File: src/rtl/mme_apb_cfg_slave.sv
// APB completer for the MME programming model: config registers,
// command/start pulse and sticky done/busy status.
module mme_apb_cfg_slave #(
    parameter logic [31:0] IP_VERSION  = 32'h0001_0000,
    parameter int          ADDR_W      = 12,
    parameter int          WAIT_STATES = 0
) (
    input  logic              clk,
    input  logic              rst_n,
    input  logic              psel,
    input  logic              penable,
    input  logic [ADDR_W-1:0] paddr,
    input  logic              pwrite,
    input  logic [31:0]       pwdata,
    output logic              pready,
    output logic [31:0]       prdata,
    output logic              pslverr,
    output logic [31:0]       mat_width_o,
    output logic [31:0]       mat_a_addr_o,
    output logic [31:0]       mat_b_addr_o,
    output logic [31:0]       mat_c_addr_o,
    output logic              start_o,
    input  logic              done_i,
    output logic              busy_o
);

    localparam logic [2:0] WS = 3'(WAIT_STATES);

    localparam logic [ADDR_W-1:0] A_VER  = ADDR_W'(12'h000);
    localparam logic [ADDR_W-1:0] A_CFG  = ADDR_W'(12'h100);
    localparam logic [ADDR_W-1:0] A_MA   = ADDR_W'(12'h200);
    localparam logic [ADDR_W-1:0] A_MB   = ADDR_W'(12'h204);
    localparam logic [ADDR_W-1:0] A_MC   = ADDR_W'(12'h208);
    localparam logic [ADDR_W-1:0] A_CMD  = ADDR_W'(12'h20C);
    localparam logic [ADDR_W-1:0] A_STAT = ADDR_W'(12'h210);

    logic [2:0]  cnt;
    logic        busy;
    logic        done;
    logic        access;
    logic        wr;
    logic        err;
    logic [31:0] rd;
    logic        start_ok;

    logic sel_ver, sel_cfg, sel_ma, sel_mb, sel_mc, sel_cmd, sel_stat;

    assign sel_ver  = (paddr == A_VER);
    assign sel_cfg  = (paddr == A_CFG);
    assign sel_ma   = (paddr == A_MA);
    assign sel_mb   = (paddr == A_MB);
    assign sel_mc   = (paddr == A_MC);
    assign sel_cmd  = (paddr == A_CMD);
    assign sel_stat = (paddr == A_STAT);

    // Reset is high-active here, so it also gates the handshake outputs
    assign access = psel & penable & ~rst_n;
    assign pready = access & (cnt == WS);
    assign wr     = pready & pwrite;

    always_comb begin
        rd  = '0;
        err = 1'b0;
        unique case (1'b1)
            sel_ver: begin
                rd  = IP_VERSION;
                err = pwrite;
            end
            sel_cfg: begin
                rd  = mat_width_o;
                err = pwrite & busy;
            end
            sel_ma: begin
                rd  = mat_a_addr_o;
                err = pwrite & (busy | (pwdata[1:0] != 2'b00));
            end
            sel_mb: begin
                rd  = mat_b_addr_o;
                err = pwrite & (busy | (pwdata[1:0] != 2'b00));
            end
            sel_mc: begin
                rd  = mat_c_addr_o;
                err = pwrite & (busy | (pwdata[1:0] != 2'b00));
            end
            sel_cmd: begin
                rd  = '0;
                err = pwrite & busy & pwdata[0];
            end
            sel_stat: begin
                rd  = {30'd0, busy, done};
                err = pwrite;
            end
            default: begin
                rd  = '0;
                err = 1'b1;
            end
        endcase
    end

    assign prdata   = (pready & ~pwrite) ? rd : 32'd0;
    assign pslverr  = pready & err;
    assign start_ok = wr & ~err & sel_cmd & pwdata[0];
    assign busy_o   = busy;

    always_ff @(posedge clk or posedge rst_n) begin
        if (rst_n) begin
            cnt <= '0;
        end else if (!psel || pready) begin
            cnt <= '0;
        end else if (access && cnt < WS) begin
            cnt <= cnt + 3'd1;
        end
    end

    always_ff @(posedge clk or posedge rst_n) begin
        if (rst_n) begin
            mat_width_o  <= '0;
            mat_a_addr_o <= '0;
            mat_b_addr_o <= '0;
            mat_c_addr_o <= '0;
        end else if (wr && !err) begin
            if (sel_cfg) mat_width_o  <= pwdata;
            if (sel_ma)  mat_a_addr_o <= pwdata;
            if (sel_mb)  mat_b_addr_o <= pwdata;
            if (sel_mc)  mat_c_addr_o <= pwdata;
        end
    end

    // An accepted start takes priority over a coincident done pulse
    always_ff @(posedge clk or posedge rst_n) begin
        if (rst_n) begin
            start_o <= 1'b0;
            busy    <= 1'b0;
            done    <= 1'b0;
        end else begin
            start_o <= start_ok;
            if (start_ok) begin
                busy <= 1'b1;
                done <= 1'b0;
            end else if (done_i && busy) begin
                busy <= 1'b0;
                done <= 1'b1;
            end
        end
    end

endmodule

File: config.mk
export PLATFORM = asap7
export DESIGN_NAME = mme_apb_cfg_slave
export DESIGN_NICKNAME = d
export VERILOG_FILES = /design/src/rtl/mme_apb_cfg_slave.sv
export SDC_FILE = /design/constraint.sdc
export NUM_CORES = 1
export LEC_CHECK = 0
export ABC_AREA = 0
export ABC_CLOCK_PERIOD_IN_PS = 490
export BUFFER_PORTS_ARGS = -buffer_cell BUFx2_ASAP7_75t_R
export CAP_MARGIN = 20
export CORE_MARGIN = 1
export CORE_UTILIZATION = 39
export CORNER = BC
export CTS_BUF_LIST = BUFx8_ASAP7_75t_R
export DETAILED_ROUTE_END_ITERATION = 8
export PLACE_DENSITY = 0.65
export SLEW_MARGIN = 20
export SYNTH_ARGS = -nofsm -noshare
export SYNTH_HDL_FRONTEND = slang
export SYNTH_SLANG_ARGS = --single-unit
File: constraint.sdc
# times in ps, capacitances in fF
create_clock -name clk -period 490 [get_ports clk]
set_input_delay 49 -clock clk [delete_from_list [all_inputs] [get_ports clk]]
set_output_delay 49 -clock clk [all_outputs]
set_load 5 [all_outputs]
==> out/metrics.cfg, run 1 <==
[drt]
vias=8831
ant_nets=0
drt-initial-drc-count=190
drc_errors=0
dr.pass1.iters=6
vias_per_cell=7.43
wirelength_mm=2.99
wl_per_cell_um=2.52

[timing]
finalSetupViolCount=0
worst_pin_slew_ps=271
grt_setup_unrepaired=no
finalSetupTns_ps=0
drv_slew=0
fmax_ghz=2.39
worst_slack_ps=71.8
fin_crit_ps=418
hold_viol=0
finClkSkew_ps=3.47
finalCritPeriodShare_pct=85.4
slew_headroom_pct=15.2

[hold_path]
whs_path_depth=3
min_path_type=input port to flop

[yosys]
synth-seq-cells=131
synth.distinct_cells=28
synthesis.area_um2=105
yosysMostFrequentCell=INVx1
synthesis.instances=740
synth_area_leaders=DFFASRHQNx1, OA21x2, OR4x1
synth_top_cells_by_count=INVx1, DFFASRHQNx1, OA21x2
ys_seq_area_share_pct=47.4
yosys_warnings=1
synth_top_area_share_pct=47.4
ys.flop_type=DFFASRHQNx1
synth_area_per_cell_um2=0.142
synth_top_cell_by_area=DFFASRHQNx1
synthArstFlopShare_pct=100

[clocking]
h-tree-depth=4
ctsLongestPathBuffers=2
postCtsHoldBufs=0
postCtsSetupRepairBufs=0
cts_sinks=131
ctsResizeCount=0
tritoncts.num_buffers=17
cts-root-buf=BUFx8
clkTransAtPathRegs_ps=12
cts_tree=built
worstSkewPairLatency_ps=48

[placed_design]
post-place-ws_ps=103
place_congestion=0.541
placedInstanceArea_um2=126
hpwl_mm=2.05
port-buffer-count=213
placed_cells=1156

[setup_path]
rr_worst_depth=6
critPathCapture=pslverr
r2r_setup_slack_ps=232
crit_start=paddr[4]
crit_type=input port to output port
critical_path.endpoint_type=output port
crit_path_max_fanout=63
start_kind=input port
r2r_start=busy_o
r2r_end=mat_c_addr_o[7]
worstPathArrival_ps=369
cp.required_ps=441

[floorplan]
io_pins=214
die_area_um2=338
coreArea_um2=265
dieHeight_um=18.4
start_util_pct=39.5
row_count=60
dieWidth_um=18.4

[final_layout]
regArea_um2=49.7
area_delta_synth_final_pct=23.9
nets=1105
nFillCells=1483
stdcell_count=1188
drive_gt1_share_pct=43.0
multi_input_area_um2=43.3
design_area_um2=130
diodes=0
final_util_pct=49.0

[grt]
use_m2_pct=25.6
grt_pass1_wl_mm=4.50
grt_usage_pct=10.5
grt-busiest-layer=M2
grt_overflow_total=0
m4_usage_pct=3.49
grt_max_degree=132
grt_pass1_vias=7683
grt_use_m3_pct=19.8

[power_and_ir_drop]
power.density_nw_per_um2=4960
max-vdd-ir-drop_mv=1.93
p_sw_share_pct=30.1
clkPwrFrac_pct=53.9
internal_power_w=0.000450
switchingPower_w=0.000194
p_seq_share_pct=39.7
power_leakage_nw=75.1
combPwrFrac_pct=6.3

[run_status]
status=complete, no violations

[job]
max_cap_viol_count=0

how the worst min path moves through the flow:
stage | slack, ps | end | start
6_report | 15 | busy_o | done_i
5_1_grt | 15 | busy_o | done_i
4_1_cts | 15 | busy_o | done_i
3_5_place_dp | 44 | mat_a_addr_o[0] | mat_a_addr_o[0]
3_3_place_gp | 45 | mat_a_addr_o[0] | mat_a_addr_o[0]
2_1_floorplan | 41 | mat_a_addr_o[0] | mat_a_addr_o[0]
metrics by stage:
| stage | total power, W | hold slack (ps) |
|---|---|---|
| finish | 0.000644 | 14.7 |
| global route | 0.000660 | 15.2 |
| CTS | 0.000645 | 14.6 |
| detailed placement | 0.000302 | 44.0 |
| global placement | 0.000302 | 44.5 |
| floorplan | 0.000284 | 41.0 |
cell type report:
| class | instances | area share (%) |
|---|---|---|
| Sequential cell | 131 | 38.3 |
| Multi-Input combinational cell | 403 | 33.4 |
| Timing Repair Buffer | 230 | 13.3 |
| Inverter | 141 | 4.77 |
| Tie cell | 131 | 4.41 |
| Tap cell | 120 | 2.70 |
| Clock buffer | 19 | 2.56 |
| Clock inverter | 13 | 0.640 |
per-layer routing:
metal / vias up / wire length, µm / part of all wire (%)
M4: 136 / 364 / 12
M7: - / 0 / 0
M1: 3052 / - / -
M5: 0 / 108 / 3.6
M3: 770 / 1410 / 47
M6: 0 / 0 / 0
M2: 4873 / 1110 / 37
critical path, cell delays in order:
cell and delay [ps]:
BUFx2 13, OR4x1 37, OR5x1 57, OA211x2 68, BUFx6f 34, OA21x2 34
BUFx2 20
kinds of logic (layout without fill, tap and decap cells):
| logic type | after synthesis | after routing | share of synthesized area [%] |
|---|---|---|---|
| AOI/OAI and AO/OA | 203 | 203 | 22.8 |
| xor gates and xnor gates | 1 | 1 | 0.153 |
| buffers and inverters | 205 | 403 | 11.2 |
| DFF | 131 | 131 | 47.4 |
| other | 1 | 131 | 0.0418 |
| and+or+nand+nor | 199 | 199 | 18.3 |
flip-flops by register name, summed over array words and instances (netlist names):
| register | flops |
|---|---|
| mat_c_addr_o | 32 |
| start_o | 1 |
| busy_o | 1 |
| mat_a_addr_o | 32 |
| done | 1 |
| mat_b_addr_o | 32 |
| mat_width_o | 32 |
cell usage in the layout (no fill, tap or decap), drive strengths merged, types with 2 or more instances in the layout:
| cell type | netlist | final |
|---|---|---|
| AOI21 | 32 | 32 |
| AND3 | 2 | 2 |
| DFFASRHQN | 131 | 131 |
| NOR3 | 4 | 4 |
| TIEHI | 1 | 131 |
| INV | 141 | 154 |
| OR3 | 12 | 12 |
| AO21 | 4 | 4 |
| OA222 | 29 | 29 |
| AO221 | 2 | 2 |
| OR5 | 3 | 3 |
| OA22 | 3 | 3 |
| BUF | 64 | 249 |
| OR2 | 34 | 34 |
| OA211 | 3 | 3 |
| OR4 | 98 | 98 |
| NOR2 | 10 | 10 |
| NAND2 | 35 | 35 |
| OA21 | 125 | 125 |
power by group through the flow:
stage	sequential (W)	combinational, W	clock (W)
floorplan	0.000262	0.0000221	0
global placement	0.000262	0.0000404	0
detailed placement	0.000262	0.0000404	0
CTS	0.000256	0.0000405	0.000349
global route	0.000256	0.0000436	0.000361
finish	0.000256	0.0000409	0.000347
No activity file was read; power rests on OpenSTA's default activity.
==> run 2, diff against run 1 <==
==> constraint.sdc (replaced) <==
# times in ps, capacitances in fF
create_clock -name clk -period 490 [get_ports clk]
set_input_delay 98 -clock clk [delete_from_list [all_inputs] [get_ports clk]]
set_output_delay 98 -clock clk [all_outputs]
set_load 10 [all_outputs]
==> out/metrics.cfg, run 2 (same netlist as run 1, synthesis figures left out) <==
[final_layout]
diodes=0  ; unchanged
design_area_um2=130  ; +0.48%
layout_commonest_cell=BUFx2
area_delta_synth_final_pct=24.5
stdcell_count=1189  ; +0.084%
regArea_um2=49.7  ; unchanged
nFillCells=1427  ; -3.8%
multi_input_area_um2=43.3  ; unchanged
nets=1106  ; +0.090%
drive_gt1_share_pct=43.1  ; +0.15 points
layout_common_cells=BUFx2, INVx1, DFFASRHQNx1, TIEHIx1, OA21x2

[power_and_ir_drop]
power_leakage_nw=75.9  ; +1.1%
clkPwrFrac_pct=54.7  ; +0.8 points
max-vdd-ir-drop_mv=2.08  ; +7.9%
switchingPower_w=0.000203  ; +4.7%
combPwrFrac_pct=6.5  ; +0.2 points
power.density_nw_per_um2=5040  ; +1.6%
p_seq_share_pct=38.8  ; -0.9 points
internal_power_w=0.000454  ; +0.93%
p_sw_share_pct=30.9  ; +0.79 points

[floorplan]
dieHeight_um=18.4  ; unchanged
row_count=60  ; unchanged
start_util_pct=39.5  ; unchanged
die_area_um2=338  ; unchanged
coreArea_um2=265  ; unchanged
io_pins=214  ; unchanged
dieWidth_um=18.4  ; unchanged

[timing]
finalCritPeriodShare_pct=91.9  ; +6.5 points
grt_setup_unrepaired=no
drv_slew=0  ; unchanged
fin_crit_ps=450  ; +32.0 ps
finalSetupViolCount=0  ; unchanged
finalSetupTns_ps=0  ; unchanged
worst_pin_slew_ps=168  ; -104 ps
worst_slack_ps=39.8  ; -32.0 ps
fmax_ghz=2.22  ; -7.1%
holdWs_ps=44.1  ; +29.4 ps
hold_viol=0  ; unchanged
slew_headroom_pct=47.6  ; +32 points
finClkSkew_ps=3.91  ; +0.432 ps

[placed_design]
port-buffer-count=213  ; unchanged
placedInstanceArea_um2=126  ; about the same
place_congestion=0.530  ; -2.1%
post-place-ws_ps=46.7  ; -56.7 ps
placed_cells=1156  ; unchanged
hpwl_mm=1.94  ; -5.6%

[setup_path]
crit_type=input port to output port
cpMostUsedCell=BUFx2
critical_path_buf_inv_count=3  ; unchanged
worstPathCellList=BUFx2 > OR4x1 > OR5x1 > OR3x1 > BUFx3 > OA222x2 > AOI21x1 > BUFx2
crit_path_max_incr_delay_ps=56  ; -12 ps
path_delay_family=simple AND/OR/NAND/NOR gates
cp_slowest_cell=OR5x1
cp.required_ps=392  ; -49 ps
worstPathArrival_ps=352  ; -17 ps
crit_path_max_fanout=32  ; -49%
critical_path.endpoint_type=output port
start_kind=input port

[grt]
grt_pass1_vias=7949  ; +3.5%
grt_max_degree=132  ; unchanged
grt_overflow_total=0  ; unchanged
grt_pass1_wl_mm=4.49  ; -0.24%
grt_usage_pct=10.4  ; -0.067 points

[drt]
drc_errors=0  ; unchanged
m4_length_um=366  ; +0.55%
dr.pass1.iters=4  ; -2
vias_per_cell=7.40  ; -0.47%
drt-initial-drc-count=194  ; +2.1%
dr_wl_m3_mm=1.43  ; +1.9%
vias=8797  ; -0.39%
wl_per_cell_um=2.52  ; about the same
m2_length_mm=1.09  ; -1.8%
ant_nets=0  ; unchanged
wirelength_mm=2.99  ; unchanged

[clocking]
h-tree-depth=4  ; unchanged
cts_tree=built
clkTransAtPathRegs_ps=12  ; about the same
ctsResizeCount=0  ; unchanged
cts_sinks=131  ; unchanged
postCtsHoldBufs=0  ; unchanged
worstSkewPairLatency_ps=48  ; about the same
cts-root-buf=BUFx8
postCtsSetupRepairBufs=0  ; unchanged
ctsLongestPathBuffers=2  ; unchanged
tritoncts.num_buffers=17  ; unchanged

[job]
max_cap_viol_count=0  ; unchanged

[run_status]
status=complete, no violations

[hold_path]
min_path_type=flop to flop

-- run 2: worst register-to-register path, delay by kind of cell (launching register included) --
kind	cells	stage delay, ps
flops	1	53
compound gates	3	127
buf+inv	1	43
simple gates	1	27
-- run 2: layer usage --
| layer | track usage, % | up-vias | share of wire [%] |
|---|---|---|---|
| M7 | 0 | - | 0 |
| M6 | 0 | 0 | 0 |
| M5 | 2.61 | 0 | 3.3 |
| M4 | 3.81 | 129 | 12 |
| M3 | 20.2 | 673 | 48 |
| M2 | 24.8 | 4941 | 37 |
| M1 | - | 3054 | - |
-- run 2: path summary, 6_finish.rpt --
kind	from	endpoint	slack, ps	cells past startpoint
max in group asynchronous	rst_n	mat_a_addr_o[18]	325	4
min	mat_c_addr_o[1]	mat_c_addr_o[1]	44	1
max reg2reg	busy_o	mat_c_addr_o[17]	235	5
min in group asynchronous	rst_n	mat_width_o[31]	67	3
max	paddr[4]	prdata[18]	40	8
min reg2reg	mat_c_addr_o[1]	mat_c_addr_o[1]	44	1
-- run 2: power by group through the flow --
stage / clock network, W / logic, W / registers [W]
6_report: 0.000359 / 0.0000426 / 0.000255
5_1_grt: 0.000373 / 0.0000452 / 0.000255
4_1_cts: 0.000362 / 0.0000410 / 0.000256
3_5_place_dp: 0 / 0.0000410 / 0.000262
3_3_place_gp: 0 / 0.0000409 / 0.000262
2_1_floorplan: 0 / 0.0000227 / 0.000262
-- run 2: area by class of cell --
type                            count  share of cell area [%]
Sequential cell                   131                    38.1
Multi-Input combinational cell    403                    33.2
Timing Repair Buffer              231                    13.6
Inverter                          141                    4.75
Tie cell                          131                    4.39
Tap cell                          120                    2.68
Clock buffer                       19                    2.55
Clock inverter                     13                   0.783
-- run 2: stage by stage --
| step | utilization, % | total power [W] |
|---|---|---|
| floorplan | - | 0.000285 |
| global placement | 47.4 | 0.000303 |
| detailed placement | 47.4 | 0.000303 |
| CTS | 49.1 | 0.000658 |
| global route | 49.2 | 0.000673 |
| finish | 49.2 | 0.000657 |
==> run 3, diff against run 2 <==
--- a/config.mk
+++ b/config.mk
@@ -7,14 +7,16 @@
 export LEC_CHECK = 0
 export ABC_AREA = 0
 export ABC_CLOCK_PERIOD_IN_PS = 490
-export BUFFER_PORTS_ARGS = -buffer_cell BUFx2_ASAP7_75t_R
 export CAP_MARGIN = 20
+export CELL_PAD_IN_SITES_DETAIL_PLACEMENT = 0
+export CELL_PAD_IN_SITES_GLOBAL_PLACEMENT = 1
 export CORE_MARGIN = 1
 export CORE_UTILIZATION = 39
 export CORNER = BC
 export CTS_BUF_LIST = BUFx8_ASAP7_75t_R
 export DETAILED_ROUTE_END_ITERATION = 8
-export PLACE_DENSITY = 0.65
+export DONT_BUFFER_PORTS = 1
+export PLACE_DENSITY_LB_ADDON = 0.1
 export SLEW_MARGIN = 20
 export SYNTH_ARGS = -nofsm -noshare
 export SYNTH_HDL_FRONTEND = slang
==> out/metrics.cfg, run 3 (same netlist as run 1, synthesis figures left out) <==
[run_status]
status=complete, no violations

[placed_design]
port-buffer-count=0  ; -100%
placed_cells=946  ; -18%
place_congestion=0.553  ; +4.4%
hpwl_mm=2.00  ; +3.3%

[final_layout]
stdcell_count=979  ; -18%
area_delta_synth_final_pct=10.2
diodes=0  ; unchanged
layout_commonest_cell=INVx1
layout_common_cells=INVx1, DFFASRHQNx1, TIEHIx1, OA21x2, OR4x1
drive_gt1_share_pct=29.3  ; -14 points
nets=897  ; -19%

[drt]
wirelength_mm=3.05  ; +2.0%
drt-initial-drc-count=203  ; +4.6%
dr.pass1.iters=4  ; unchanged
ant_nets=0  ; unchanged
m4_length_um=406  ; +11%
vias_per_cell=8.08  ; +9.2%
m2_length_mm=1.11  ; +1.6%
vias=7910  ; -10%
drc_errors=0  ; unchanged
dr_wl_m3_mm=1.42  ; -0.84%
wl_per_cell_um=3.12  ; +24%

[setup_path]
cp.required_ps=392  ; about the same
critical_path.endpoint_type=output port
crit_path_max_fanout=32  ; unchanged
start_kind=input port
crit_type=input port to output port
worstPathArrival_ps=332  ; -20 ps

[floorplan]
die_area_um2=338  ; unchanged
io_pins=214  ; unchanged
dieWidth_um=18.4  ; unchanged
coreArea_um2=265  ; unchanged
start_util_pct=39.5  ; unchanged
row_count=60  ; unchanged
dieHeight_um=18.4  ; unchanged

[timing]
drv_slew=0  ; unchanged
finalSetupTns_ps=0  ; unchanged
hold_viol=0  ; unchanged
grt_setup_unrepaired=no
fin_crit_ps=430  ; -19.8 ps
worst_pin_slew_ps=139  ; -28.6 ps
finalCritPeriodShare_pct=87.8  ; -4.0 points
holdWs_ps=44.4  ; +0.370 ps
slew_headroom_pct=56.6  ; +8.9 points
fmax_ghz=2.32  ; +4.6%
finalSetupViolCount=0  ; unchanged
finClkSkew_ps=3.05  ; -0.854 ps

[grt]
grt_pass1_vias=7167  ; -9.8%
grt_pass1_wl_mm=4.44  ; -0.94%
grt_usage_pct=10.6  ; +0.18 points
grt_max_degree=132  ; unchanged
grt_overflow_total=0  ; unchanged

[clocking]
postCtsSetupRepairBufs=0  ; unchanged
worstSkewPairLatency_ps=48  ; about the same
ctsLongestPathBuffers=2  ; unchanged
ctsResizeCount=0  ; unchanged
tritoncts.num_buffers=17  ; unchanged
cts_tree=built
h-tree-depth=4  ; unchanged
postCtsHoldBufs=0  ; unchanged
cts_sinks=131  ; unchanged
cts-root-buf=BUFx8
clkTransAtPathRegs_ps=13  ; about the same

[hold_path]
min_path_type=flop to flop

[power_and_ir_drop]
max-vdd-ir-drop_mv=2.02  ; -2.9%
power_leakage_nw=61.7  ; -19%
total_power_w=0.000642  ; -2.4%
power.density_nw_per_um2=5560  ; +10%

[job]
max_cap_viol_count=0  ; unchanged

[run 3: cell count changes in the layout (fill, tap and decap cells not counted), sizes merged]
| cell | previous run | this run |
|---|---|---|
| BUF | 250 | 41 |
| INV | 154 | 153 |
[run 3: layer usage]
layer | up-vias | track usage (%) | share of wire (%)
M2 | 4527 | 24.1 | 36
M6 | 0 | 0 | 0
M4 | 121 | 5.40 | 13
M1 | 2635 | - | -
M5 | 0 | 2.60 | 3.7
M7 | - | 0 | 0
M3 | 627 | 20.3 | 47
[run 3: report_power, final]
group	total [W]	internal [W]	switching, W	leakage, nW
clock network	0.000359	0.000188	0.000170	3.61
logic	0.0000277	0.00000522	0.0000224	43.9
registers	0.000255	0.000255	0.000000263	14.2
total	0.000642	0.000449	0.000193	61.7
[run 3: worst max-delay path, cell delays in order]
cell and delay, ps:
OR4x1 36, OR5x1 57, OR3x1 26, BUFx3 31, OA222x2 37, AOI21x1 33
[run 3: worst paths after layout]
check                           slack [ps]         endpoint            start  cells after the start
min in group asynchronous               45           busy_o            rst_n                      2
worst min register to register          44  mat_c_addr_o[1]  mat_c_addr_o[1]                      1
worst max-delay path                    60       prdata[14]         paddr[5]                      6
worst min-delay path                    44  mat_c_addr_o[1]  mat_c_addr_o[1]                      1
max in group asynchronous              350  mat_width_o[12]            rst_n                      4
worst max register to register         212  mat_width_o[12]           busy_o                      6
[run 3: area by class of cell]
| class | count | area [µm²] |
|---|---|---|
| fillers | 1369 | 150 |
| clock inverters | 12 | 0.991 |
| flip-flops and latches | 131 | 49.7 |
| well taps | 120 | 3.50 |
| repair buffers | 22 | 2.68 |
| tie cells | 131 | 5.73 |
| inverters | 141 | 6.20 |
| clock buffers | 19 | 3.32 |
| multi-input cells | 403 | 43.3 |
[run 3: through the flow]
| step | setup WS, ps | area (µm²) | util, % |
|---|---|---|---|
| finish | 59.6 | 115 | 43.5 |
| CTS | 64.0 | 115 | 43.3 |
| global route | 55.4 | 115 | 43.5 |
| floorplan | 23.3 | 110 | - |
| global placement | 68.3 | 110 | 41.7 |
| detailed placement | 64.2 | 110 | 41.7 |
